$ cat src/rtl/gt.sv
// gt: registered greater-than comparator for the ALU comparison group.
// Compares register_A against register_B (unsigned, or two's-complement
// when signed_mode=1) and registers the result on a cmp_en edge.
// Ports:
//   clk          rising-edge clock
//   reset        synchronous active-high reset
//   register_A   left operand (WIDTH bits)
//   register_B   right operand (WIDTH bits)
//   cmp_en       capture enable
//   signed_mode  0 = unsigned compare, 1 = two's-complement compare
//   sign_flag    registered A > B
//   eq_flag      registered A == B
//   lt_flag      registered A < B
//   valid        one-cycle strobe after each capture
module gt #(
    parameter int unsigned WIDTH = 20
) (
    input  logic             clk,
    input  logic             reset,
    input  logic [WIDTH-1:0] register_A,
    input  logic [WIDTH-1:0] register_B,
    input  logic             cmp_en,
    input  logic             signed_mode,
    output logic             sign_flag,
    output logic             eq_flag,
    output logic             lt_flag,
    output logic             valid
);

    localparam int unsigned LOW_W = WIDTH - 1;

    logic             msb_a_c;
    logic             msb_b_c;
    logic [LOW_W-1:0] low_a_c;
    logic [LOW_W-1:0] low_b_c;
    logic             low_gt_c;
    logic             gt_c;
    logic             eq_c;
    logic             lt_c;

    // Split operands into sign/magnitude-order bit and the remaining bits.
    assign msb_a_c  = register_A[WIDTH-1];
    assign msb_b_c  = register_B[WIDTH-1];
    assign low_a_c  = register_A[LOW_W-1:0];
    assign low_b_c  = register_B[LOW_W-1:0];
    assign low_gt_c = (low_a_c > low_b_c);

    // When the top bits differ, the operand with MSB set is the larger one
    // unsigned and the smaller one signed; otherwise the low bits decide.
    always_comb begin
        gt_c = 1'b0;
        if (msb_a_c != msb_b_c) begin
            gt_c = signed_mode ? msb_b_c : msb_a_c;
        end else begin
            gt_c = low_gt_c;
        end
    end

    // Equality is bitwise and mode-independent; less-than is the remainder.
    always_comb begin
        eq_c = (register_A == register_B);
        lt_c = ~gt_c & ~eq_c;
    end

    // Result registers: reset wins over capture; flags hold when idle.
    always_ff @(posedge clk) begin
        if (reset) begin
            sign_flag <= 1'b0;
            eq_flag   <= 1'b0;
            lt_flag   <= 1'b0;
            valid     <= 1'b0;
        end else if (cmp_en) begin
            sign_flag <= gt_c;
            eq_flag   <= eq_c;
            lt_flag   <= lt_c;
            valid     <= 1'b1;
        end else begin
            valid     <= 1'b0;
        end
    end

endmodule

$ cat config.mk
export PLATFORM = ihp-sg13g2
export DESIGN_NAME = gt
export DESIGN_NICKNAME = d
export VERILOG_FILES = /design/src/rtl/gt.sv
export SDC_FILE = /design/constraint.sdc
export NUM_CORES = 1
export LEC_CHECK = 0
export BUFFER_PORTS_ARGS = -buffer_cell sg13g2_buf_2
export CAP_MARGIN = 10
export CORE_AREA = 20 20 83 86
export DETAILED_ROUTE_END_ITERATION = 10
export DIE_AREA = 0 0 103 106
export GPL_ROUTABILITY_DRIVEN = 0
export PLACE_DENSITY = 0.57
export SLEW_MARGIN = 20
export SYNTH_ARGS = -nofsm -noshare
export SYNTH_HDL_FRONTEND = slang
export SYNTH_SLANG_ARGS = --single-unit
$ cat constraint.sdc
create_clock -name clk -period 2 [get_ports clk]
set_clock_uncertainty 0.15 [all_clocks]
set_input_delay 0.6 -clock clk [delete_from_list [all_inputs] [get_ports clk]]
set_output_delay 0.6 -clock clk [all_outputs]
set_load 0.05 [all_outputs]
== Yosys cells after proc, flatten, opt, wreduce, memory -nomap -nowiden ==
Index checks and enable logic that the tools add are counted.

* Order comparisons: 1
* Equal/unequal tests: 2
* Muxes and demuxes: 3
* Bitwise operators: 3

{| class="wikitable"
|+ Operator list
! operator !! number
|-
| 20-bit equality test || 1
|-
| 19-bit > comparator || 1
|-
| 1-bit two-way mux || 3
|-
| 1-bit inverter || 2
|-
| 1-bit AND || 1
|-
| 1-bit != test || 1
|}

* Bits in registers: 4
* Input port bits: 44
* Word-level logic and storage cells: 13

== Depth between registers and ports, before layout ==
Gate-level depths: netlist of run 1.

* Word-level depth: 4
* Mapped depth: 7
* Depth with buffers taken out: 7

== Worst setup path before layout of run 1 ==
No wires, ideal clock.

* Path kind: input to register
* Start point: input register_B[11]
* End point: register sign_flag
* Library setup time: 119 ps
* Data arrival time: 1382 ps
* Slack: 349 ps
* Stages on the path: 7
* Cells stage by stage: xnor2_1 nand4_1 or3_1 or4_1 nand3_1 nor2_1 a21o_1

* Word-level cells in the longest chain between the ends: 2

{| class="wikitable"
|+ Ends and longest elaborated chain
! what !! RTL line !! source
|-
| start: declaration || 21 || <nowiki>input logic [WIDTH-1:0] register_B,</nowiki>
|-
| 19-bit > comparator || 46 || <nowiki>assign low_gt_c = (low_a_c > low_b_c);</nowiki>
|-
| 1-bit two-way mux || 52 || <nowiki>if (msb_a_c != msb_b_c) begin</nowiki>
|-
| end signal: assignment || 73 || <nowiki>sign_flag <= gt_c;</nowiki>
|-
| end: declaration || 24 || <nowiki>output logic sign_flag,</nowiki>
|}

Every way passes these cells.
A chain may end at the register's enable or synchronous reset.

== Worst setup path after layout of run 1 ==
Ends and elaborated chain as after synthesis.

==> results by group, run 1 <==
Synth
  – Post-synth top cells: nand2b_1, xnor2_1, inv_1, nand2_1, o21ai_1
  – Synth top area cells: nand2b_1, dfrbpq_1, xnor2_1
  – Yosys top cell by area: nand2b_1
  – Top_reg_cell synth: dfrbpq_1
  – Register area share after synthesis: 0.167
  – Distinct cells, synth: 21
  – Mapped Area: 0.00118 mm^2
  – Syn Inst Count: 102
  – Yosys warnings: 1
  – Cell with the most instances after synthesis: nand2b_1
  – Post-synth top area share: 0.201
  – Synthesized flop and latch total: 4
  – Syn_area_per_cell: 11.5 um^2

Finish
  – Final nets: 201
  – Layout fillers: 276
  – Area Growth Syn to Fin: 40.4%
  – Register area: 196 um^2
  – Ant. Diodes: 0
  – Multi-input logic area: 934 um^2
  – Layout cell share with drive strength beyond 1: 0.323

Critical path
  – Worst EP required: 1.87 ns
  – Delay-heaviest family, CP: simple AND/OR/NAND/NOR gates
  – Reg-to-Reg End: sign_flag
  – Worst path depth: 8
  – CP Max Fanout: 2
  – Crit. End Element: flip-flop
  – Cells along the critical path: buf_2, xnor2_1, nand4_1, or3_1, or4_1, nand3_1, nor2_1, a21o_1
  – Worst reg-to-reg path cell count: 3
  – R2R Path Start: sign_flag
  – R2R Setup Slk: 1.28 ns
  – CP Data Arrival Time: 1.52 ns
  – Crit path launch type: input port
  – Worst-path cell with the longest stage delay: or4_1
  – WP buf/inv: 1
  – CP Class: input port to flip-flop
  – Critical Path Max Stage Delay: 0.22 ns

Drt
  – DR top layer: Metal4
  – Via count: 787
  – DR pass1 iterations: 4
  – DR DRC count: 0
  – Metal2 WL: 1730 um
  – Per-cell routed wire length: 20.3 um
  – Vias per cell: 5.08
  – Antenna viol nets, final: 0
  – First DRT Iteration DRCs: 33
  – Final WL: 3140 um
  – WL Metal3: 1390 um
  – Metal4 routed WL: 22 um

STA
  – Max-fanout violation count: 0
  – Final hold vios: 0
  – Setup TNS: 0 ns
  – RSZ-0062 raised after global routing: false
  – Minimum clock period: 1.65 ns
  – Max-slew violation count: 0
  – Final period util: 0.824
  – Setup violation total in the final timing report: 0
  – Worst-Margin Slew: 0.139 ns
  – Relative slew slack: 0.944
  – Max Clk Rate: 607 MHz
  – WHS: 0.158 ns

Status
  – Outcome: finished, final reports clean

GRT
  – Pin count of the biggest net entering global routing: 9
  – Vias in the first global route: 886
  – First-pass GRT wire length: 5000 um
  – Total Routing Usage GR: 0.0413
  – Gr ovfl total: 0
  – Initial antenna violation count: 0

Floorplan
  – Die span in x: 103 um
  – Die height: 106 um
  – Tapcell Cnt: 0
  – Die ar.: 0.0109 mm^2
  – Core area: 0.00377 mm^2
  – Cell Rows: 16
  – I/O pin count: 48
  – Starting Density: 0.312

CTS
  – Clk sink count: 4
  – CTS tree: done
  – CTS H-tree depth: 1
  – Worst skew pair latency: 0.14 ns
  – Reg clk slew, reported paths: 0.03 ns
  – Max Root-Sink Buffers: 2
  – CTS Hold Bufs: 0
  – Setup bufs post-CTS: 0
  – Root buf cell: buf_2
  – CTS resizes: 0
  – Total CTS buffers: 3

Min path
  – Hold EP: lt_flag
  – Worst Hold Class: flip-flop to flip-flop
  – Hold Crit Start: lt_flag
  – Worst hold path depth: 2

Power and ir drop
  – Gate power share: 0.400
  – Switching portion of total power: 0.265
  – Switching pwr: 0.0725 mW
  – Pwr Density: 166 mW/mm^2
  – Clock power share: 0.180
  – Flop pwr share: 0.419
  – Leakage dissipation: 133 nW
  – Pint: 0.201 mW
  – Max VDD drop: 971 uV

Run
  – Max-Cap Viols: 0

Place
  – IO Port Bufs: 47
  – DP HPWL: 2880 um
[cells by family (layout without fill, tap and decap cells)]
logic type | after synthesis | after routing | share of synthesized area
AOI/OAI and AO/OA | 15 | 15 | 0.133
DFF | 4 | 4 | 0.167
xor gates and xnor gates | 11 | 11 | 0.136
and+or+nand+nor | 64 | 64 | 0.526
other | 1 | 4 | 0.00617
buffers and inverters | 7 | 57 | 0.0324
[registers in the layout, summed over array words and instances (netlist names)]
| register | cells |
|---|---|
| lt_flag | 1 |
| eq_flag | 1 |
| sign_flag | 1 |
| valid | 1 |
[worst reg2reg max path, stage delays in order (launching register included)]
cell and delay (ns):
dfrbpq_1 0.18, o21ai_1 0.11, nor2_1 0.06, a21o_1 0.11
[per-layer routing]
layer | GRT usage | vias to the layer above
Metal1 | - | 459
Metal2 | 0.103 | 322
Metal3 | 0.0678 | 6
Metal4 | 0 | 0
Metal5 | 0 | -
[worst max-delay path by stage]
stage | from | endpoint | slack, ns
4_1_cts | register_B[11] | sign_flag | 0.36
5_1_grt | register_A[11] | sign_flag | 0.32
2_1_floorplan | register_B[11] | sign_flag | 0.35
3_3_place_gp | register_B[11] | sign_flag | 0.23
3_5_place_dp | register_B[11] | sign_flag | 0.21
6_report | register_B[11] | sign_flag | 0.35
[metrics by stage]
stage	power (mW)	instances	cell area [um^2]	setup slack, ns	utilization
after CTS	0.277	155	1650	0.356	0.438
after global placement	0.224	152	1620	0.230	0.430
after floorplan	0.177	105	1200	0.349	-
final	0.273	155	1650	0.352	0.438
after detailed placement	0.225	152	1620	0.207	0.430
after global routing	0.292	155	1650	0.315	0.438
[power by group through the flow]
stage,combinational (mW),sequential [mW],clock [mW]
6_report,0.109,0.115,0.0493
4_1_cts,0.110,0.115,0.0520
3_3_place_gp,0.108,0.116,0
2_1_floorplan,0.0535,0.123,0
5_1_grt,0.120,0.115,0.0568
3_5_place_dp,0.110,0.116,0
[cells in the final DEF, fill, tap and decap left out]
| cell type | instances |
|---|---|
| and3_1 | 3 |
| nand2_1 | 7 |
| xor2_1 | 2 |
| and2_1 | 2 |
| xnor2_1 | 9 |
| nor2_1 | 2 |
| o21ai_1 | 7 |
| nand3_1 | 5 |
| a21oi_1 | 4 |
| nand2b_1 | 26 |
| dfrbpq_1 | 4 |
| inv_1 | 7 |
| a21o_1 | 1 |
| nor3_1 | 2 |
| buf_2 | 50 |
| or4_1 | 2 |
| nor2b_1 | 3 |
| or3_1 | 2 |
| tiehi | 4 |
| a221oi_1 | 3 |
| nand3b_1 | 4 |
| nand4_1 | 6 |
[final cells by class]
| type | count | share of cell area |
|---|---|---|
| multi-input combinational | 90 | 0.566 |
| timing repair buffer | 47 | 0.258 |
| sequential | 4 | 0.119 |
| inverter | 7 | 0.0231 |
| tie | 4 | 0.0176 |
| clock buffer | 3 | 0.0165 |
No activity file was read; power rests on OpenSTA's default activity.
==> run 2: changes to the inputs <==
- ABC_AREA: unset -> 1
- PLACE_DENSITY: 0.57 -> 0.64
- clock period: 2 -> 1.4 ns (I/O delays scaled with it)
==> run 2 against run 1 <==
Compared with the run above: first-iteration DRC count is 3.0% lower; core utilization rose by 14 points; sequential power up 43%; largest cell class unchanged; critical endpoint is now lt_flag; clock power rose by 43%.
==> results by group, run 2 <==
Critical path
  – CP Data Arrival Time: 1.25 ns
  – CP Class: input port to flip-flop
  – Critical Path Max Stage Delay: 0.08 ns
  – CP Max Fanout: 3
  – Crit path top cell by count: nand2_2
  – Worst EP required: 1.28 ns
  – Crit path launch type: input port
  – Crit. End Element: flip-flop
  – Cells along the critical path: buf_2, inv_2, nor2_1, nor2_2, nand2_2, nor2_2, nand2_2, nand2_2, nand2_2, nand3_1, nand2_1, nand2_2, nand2_2, nand2_2, nand2_2, and2_1
  – Worst-path cell with the longest stage delay: and2_1

STA
  – Minimum clock period: 1.38 ns
  – RSZ-0062 raised after global routing: true
  – Max-fanout violation count: 0
  – Relative slew slack: 0.950
  – Max Clk Rate: 727 MHz
  – Final period util: 0.982
  – Worst-Margin Slew: 0.125 ns
  – Final hold vios: 0
  – Setup violation total in the final timing report: 0
  – Max-slew violation count: 0

Synth
  – Cell with the most instances after synthesis: nand2_1
  – Top_reg_cell synth: dfrbpq_1
  – Synthesized flop and latch total: 4
  – Register area share after synthesis: 0.147
  – Distinct cells, synth: 24
  – Mapped Area: 0.00133 mm^2
  – Syn_area_per_cell: 9.94 um^2
  – Post-synth top cells: nand2_1, inv_1, nor2_1
  – Synth top area cells: dfrbpq_1, nand2_1, nand2_2
  – Yosys top cell by area: dfrbpq_1
  – Yosys warnings: 1
  – Post-synth top area share: 0.147
  – Syn Inst Count: 134

Drt
  – DR pass1 iterations: 4
  – DR DRC count: 0
  – Metal2 WL: 2040 um
  – Final WL: 3570 um
  – WL Metal3: 1490 um
  – Via count: 974
  – First DRT Iteration DRCs: 32
  – DR top layer: Metal4
  – Antenna viol nets, final: 0
  – Vias per cell: 4.68
  – Per-cell routed wire length: 17.2 um
  – Metal4 routed WL: 36 um

Power and ir drop
  – Leakage dissipation: 112 nW
  – Pwr Density: 205 mW/mm^2
  – Max VDD drop: 1380 uV
  – Final Power: 0.451 mW

Finish
  – Most frequent cells in the layout: buf_2, buf_1, nand2_2
  – Ant. Diodes: 0
  – Most common cell after layout, fill and taps aside: buf_2
  – Layout fillers: 232
  – Layout cell share with drive strength beyond 1: 0.505
  – Post-route design area: 0.00220 mm^2
  – Final nets: 254
  – Area Growth Syn to Fin: 65.0%

Floorplan
  – Die span in x: 103 um
  – Die ar.: 0.0109 mm^2
  – I/O pin count: 48
  – Starting Density: 0.353
  – Die height: 106 um
  – Tapcell Cnt: 0
  – Cell Rows: 16
  – Core area: 0.00377 mm^2

GRT
  – Gr ovfl total: 0
  – Vias in the first global route: 1,027
  – Total Routing Usage GR: 0.0449
  – Pin count of the biggest net entering global routing: 6
  – First-pass GRT wire length: 5570 um
  – Initial antenna violation count: 0

Place
  – DP HPWL: 3090 um
  – IO Port Bufs: 47
  – DP Area: 0.00192 mm^2

CTS
  – Total CTS buffers: 3
  – CTS tree: done
  – Clk sink count: 4
  – Reg clk slew, reported paths: 0.03 ns
  – Max Root-Sink Buffers: 2
  – Root buf cell: buf_2
  – CTS Hold Bufs: 0
  – CTS H-tree depth: 1
  – Worst skew pair latency: 0.13 ns

Min path
  – Worst Hold Class: flip-flop to flip-flop

Status
  – Outcome: finished, final reports clean

Run
  – Max-Cap Viols: 0
-- run 2: cell count changes in the layout (fill, tap and decap cells not counted), moves of 5 or more --
cell / previous run / this run
buf_2: 50 / 43
nand4_1: 6 / 0
buf_1: 0 / 21
buf_8: 0 / 5
inv_2: 0 / 10
nand2_1: 7 / 16
nor2_1: 2 / 10
nand2b_1: 26 / 7
nor2_2: 0 / 13
xnor2_1: 9 / 2
a21oi_2: 0 / 5
nand2_2: 0 / 18
-- run 2: power by group --
group	total (mW)	internal [mW]	switching, mW
logic	0.216	0.112	0.104
clock network	0.0703	0.0418	0.0284
registers	0.164	0.162	0.00174
total	0.451	0.316	0.134
-- run 2: metal layers --
layer   vias to the layer above  global-route usage
Metal2                      409               0.115
Metal4                        0                   0
Metal3                       12              0.0711
Metal5                        -                   0
Metal1                      553                   -
-- run 2: kinds of logic after synthesis --
family	after synthesis	share of synthesized area
buffers and inverters	26	0.125
AND/OR/NAND/NOR	80	0.529
XOR/XNOR	4	0.0436
flip-flops	4	0.147
other	1	0.00545
AO/OA/AOI/OAI	19	0.150
-- run 2: worst paths after layout --
path,start,to,slack (ns),cells after the start
worst max-delay path,register_B[5],lt_flag,0.02,16
worst min-delay path,sign_flag,sign_flag,0.16,2
worst max register to register,lt_flag,lt_flag,0.74,3
worst min register to register,sign_flag,sign_flag,0.16,2
-- run 2: metrics by stage --
stage / std cells / setup TNS, ns / util / hold WS [ns] / setup WS [ns]
global placement: 203 / -0.188 / 0.508 / 0.156 / -0.0898
detailed placement: 203 / -0.287 / 0.508 / 0.154 / -0.122
finish: 208 / 0 / 0.582 / 0.164 / 0.0245
global route: 208 / -0.104 / 0.582 / 0.182 / -0.0512
floorplan: 137 / 0 / - / 0.287 / 0.0480
CTS: 206 / 0 / 0.515 / 0.164 / 0.0241
-- run 2: what timing repair did --
action	4_1_cts	5_1_grt
setup buffers	0	2
setup endpoints to repair	0	3
gates resized for setup	0	34
-- run 2: cell type report --
type	instances	area [um^2]	area share
Multi-Input combinational cell	103	1030	0.467
Timing Repair Buffer	68	724	0.329
Sequential cell	4	196	0.0892
Inverter	26	194	0.0884
Tie cell	4	29.0	0.0132
Clock buffer	3	27.2	0.0124
-- run 2: critical path, delay by kind of cell --
kind                   cells  cell delay (ns)
and+or+nand+nor           14             0.72
buffers and inverters      2             0.10
==> run 3: changes to the inputs <==
- PLACE_DENSITY: 0.64 -> unset
- PLACE_DENSITY_LB_ADDON: unset -> 0.05
==> run 3 against run 2 <==
Compared with the run above: non-clock buffer count decreased by 1; worst hold slack got worse by 0.0062 ns; first-iteration DRC count decreased by 66%; design area decreased by 6.9%; largest cell class unchanged; wire length decreased by 6.8%; fmax increased by 1.6%; sequential power about the same; highest routed layer unchanged; clock power increased by 4.6%.
==> results by group, run 3 (synthesized netlist as in run 2, its figures left out) <==
Finish
  – Layout fillers: 259
  – Layout cell share with drive strength beyond 1: 0.444
  – Most common cell after layout, fill and taps aside: buf_2
  – Area Growth Syn to Fin: 53.5%
  – Ant. Diodes: 0
  – Most frequent cells in the layout: buf_2, nand2_1, buf_1
  – Final nets: 253
  – Final cell count without fillers: 207
  – Post-route design area: 0.00204 mm^2

Floorplan
  – I/O pin count: 48
  – Core area: 0.00377 mm^2
  – Die height: 106 um
  – Cell Rows: 16
  – Die ar.: 0.0109 mm^2
  – Die span in x: 103 um
  – Tapcell Cnt: 0
  – Starting Density: 0.353

STA
  – Worst-Margin Slew: 0.127 ns
  – Minimum clock period: 1.35 ns
  – Final period util: 0.967
  – Max Clk Rate: 739 MHz
  – Setup violation total in the final timing report: 0
  – RSZ-0062 raised after global routing: true
  – Max-slew violation count: 0
  – WHS: 0.158 ns
  – Relative slew slack: 0.949
  – Max-fanout violation count: 0
  – Final hold vios: 0

Drt
  – Per-cell routed wire length: 16.1 um
  – DR pass1 iterations: 4
  – Antenna viol nets, final: 0
  – Via count: 925
  – First DRT Iteration DRCs: 11
  – Final WL: 3330 um
  – Vias per cell: 4.47
  – DR DRC count: 0

GRT
  – First-pass GRT wire length: 5530 um
  – Initial antenna violation count: 0
  – Vias in the first global route: 1,038
  – Pin count of the biggest net entering global routing: 6
  – Total Routing Usage GR: 0.0445
  – Gr ovfl total: 0

Power and ir drop
  – Pint: 0.302 mW
  – Gate power share: 0.448
  – Switching portion of total power: 0.297
  – Leakage dissipation: 115 nW
  – Flop pwr share: 0.381
  – Clock power share: 0.171
  – Pwr Density: 210 mW/mm^2
  – Max VDD drop: 4130 uV
  – Switching pwr: 0.128 mW

CTS
  – Reg clk slew, reported paths: 0.03 ns
  – Total CTS buffers: 3
  – Root buf cell: buf_2
  – Max Root-Sink Buffers: 2
  – CTS H-tree depth: 1
  – CTS tree: done
  – Worst skew pair latency: 0.13 ns
  – Clk sink count: 4

Place
  – IO Port Bufs: 47
  – DP HPWL: 2980 um
  – DP Cell Count: 204
  – DP Area: 0.00193 mm^2

Critical path
  – CP Max Fanout: 2
  – Cells along the critical path: buf_2, inv_4, nand2_2, inv_2, nor2_2, nand2_2, nor2_2, nand2_1, nand2_1, nand2_1, nand3_1, nand2_1, nand2_2, nand2_2, nand2_2, nand2_2, and2_1
  – Crit. End Element: flip-flop
  – CP Data Arrival Time: 1.23 ns
  – Crit path launch type: input port
  – CP Class: input port to flip-flop
  – R2R Path Start: lt_flag
  – Worst-path cell with the longest stage delay: nor2_2
  – Crit path top cell by count: nand2_2
  – Worst EP required: 1.28 ns
  – Delay-heaviest family, CP: simple AND/OR/NAND/NOR gates
  – Reg-to-Reg End: lt_flag
  – Critical Path Max Stage Delay: 0.07 ns
  – R2R Setup Slk: 0.73 ns
  – Worst reg-to-reg path cell count: 3
  – WP buf/inv: 3

Min path
  – Worst hold path depth: 2
  – Hold Crit Start: sign_flag
  – Hold EP: sign_flag
  – Worst Hold Class: flip-flop to flip-flop

Status
  – Outcome: finished, final reports clean

Run
  – Max-Cap Viols: 0
[run 3: changes by cell type in the layout (fill, tap and decap cells not counted), sizes merged]
cell / delta
buf: -1
[run 3: power groups by stage]
stage	Combinational, mW	Clock [mW]	Sequential (mW)
floorplan	0.0885	0	0.177
global placement	0.177	0	0.165
detailed placement	0.180	0	0.166
CTS	0.181	0.0763	0.164
global route	0.216	0.0828	0.165
finish	0.193	0.0735	0.164
[run 3: what timing repair did]
item,CTS,global route
resized for setup,0,12
endpoints found under the setup margin,0,2
setup buffers,0,0
endpoints found under the hold margin,0,0
hold buffers,0,0
[run 3: final cells by class]
type                    count  area (um^2)  area share
multi-input cells         103          987       0.483
repair buffers             67          637       0.311
flip-flops and latches      4          196      0.0958
inverters                  26          169      0.0825
tie cells                   4         29.0      0.0142
clock buffers               3         27.2      0.0133
[run 3: worst min-delay path: cells and delay by family, from the launching register on]
| family | cells | cell delay (ns) |
|---|---|---|
| AO/OA/AOI/OAI | 1 | 0.05 |
| AND/OR/NAND/NOR | 1 | 0.05 |
| flip-flops | 1 | 0.18 |
[run 3: how the worst max path moves through the flow]
stage	from	endpoint	slack [ns]	cells after the start
floorplan	register_B[14]	lt_flag	0.05	14
global placement	register_B[5]	lt_flag	-0.11	16
detailed placement	register_B[4]	lt_flag	-0.12	16
CTS	register_B[4]	lt_flag	0.02	16
global route	register_A[9]	sign_flag	-0.03	14
finish	register_B[4]	lt_flag	0.05	17
[run 3: layer usage]
metal / up-vias / wire length [um] / GRT usage / share of wire
Metal1: 550 / - / - / -
Metal2: 373 / 1890 / 0.113 / 0.57
Metal3: 2 / 1430 / 0.0714 / 0.43
Metal4: 0 / 11 / 0 / 0.0033
Metal5: - / 0 / 0 / 0
[run 3: metrics by stage]
| stage | setup slack [ns] | power (mW) | TNS, ns | util |
|---|---|---|---|---|
| after floorplan | 0.0480 | 0.265 | 0 | - |
| after global placement | -0.113 | 0.342 | -0.235 | 0.510 |
| after detailed placement | -0.120 | 0.346 | -0.282 | 0.510 |
| after CTS | 0.0248 | 0.421 | 0 | 0.517 |
| after global routing | -0.0345 | 0.463 | -0.0674 | 0.542 |
| final | 0.0459 | 0.430 | 0 | 0.542 |
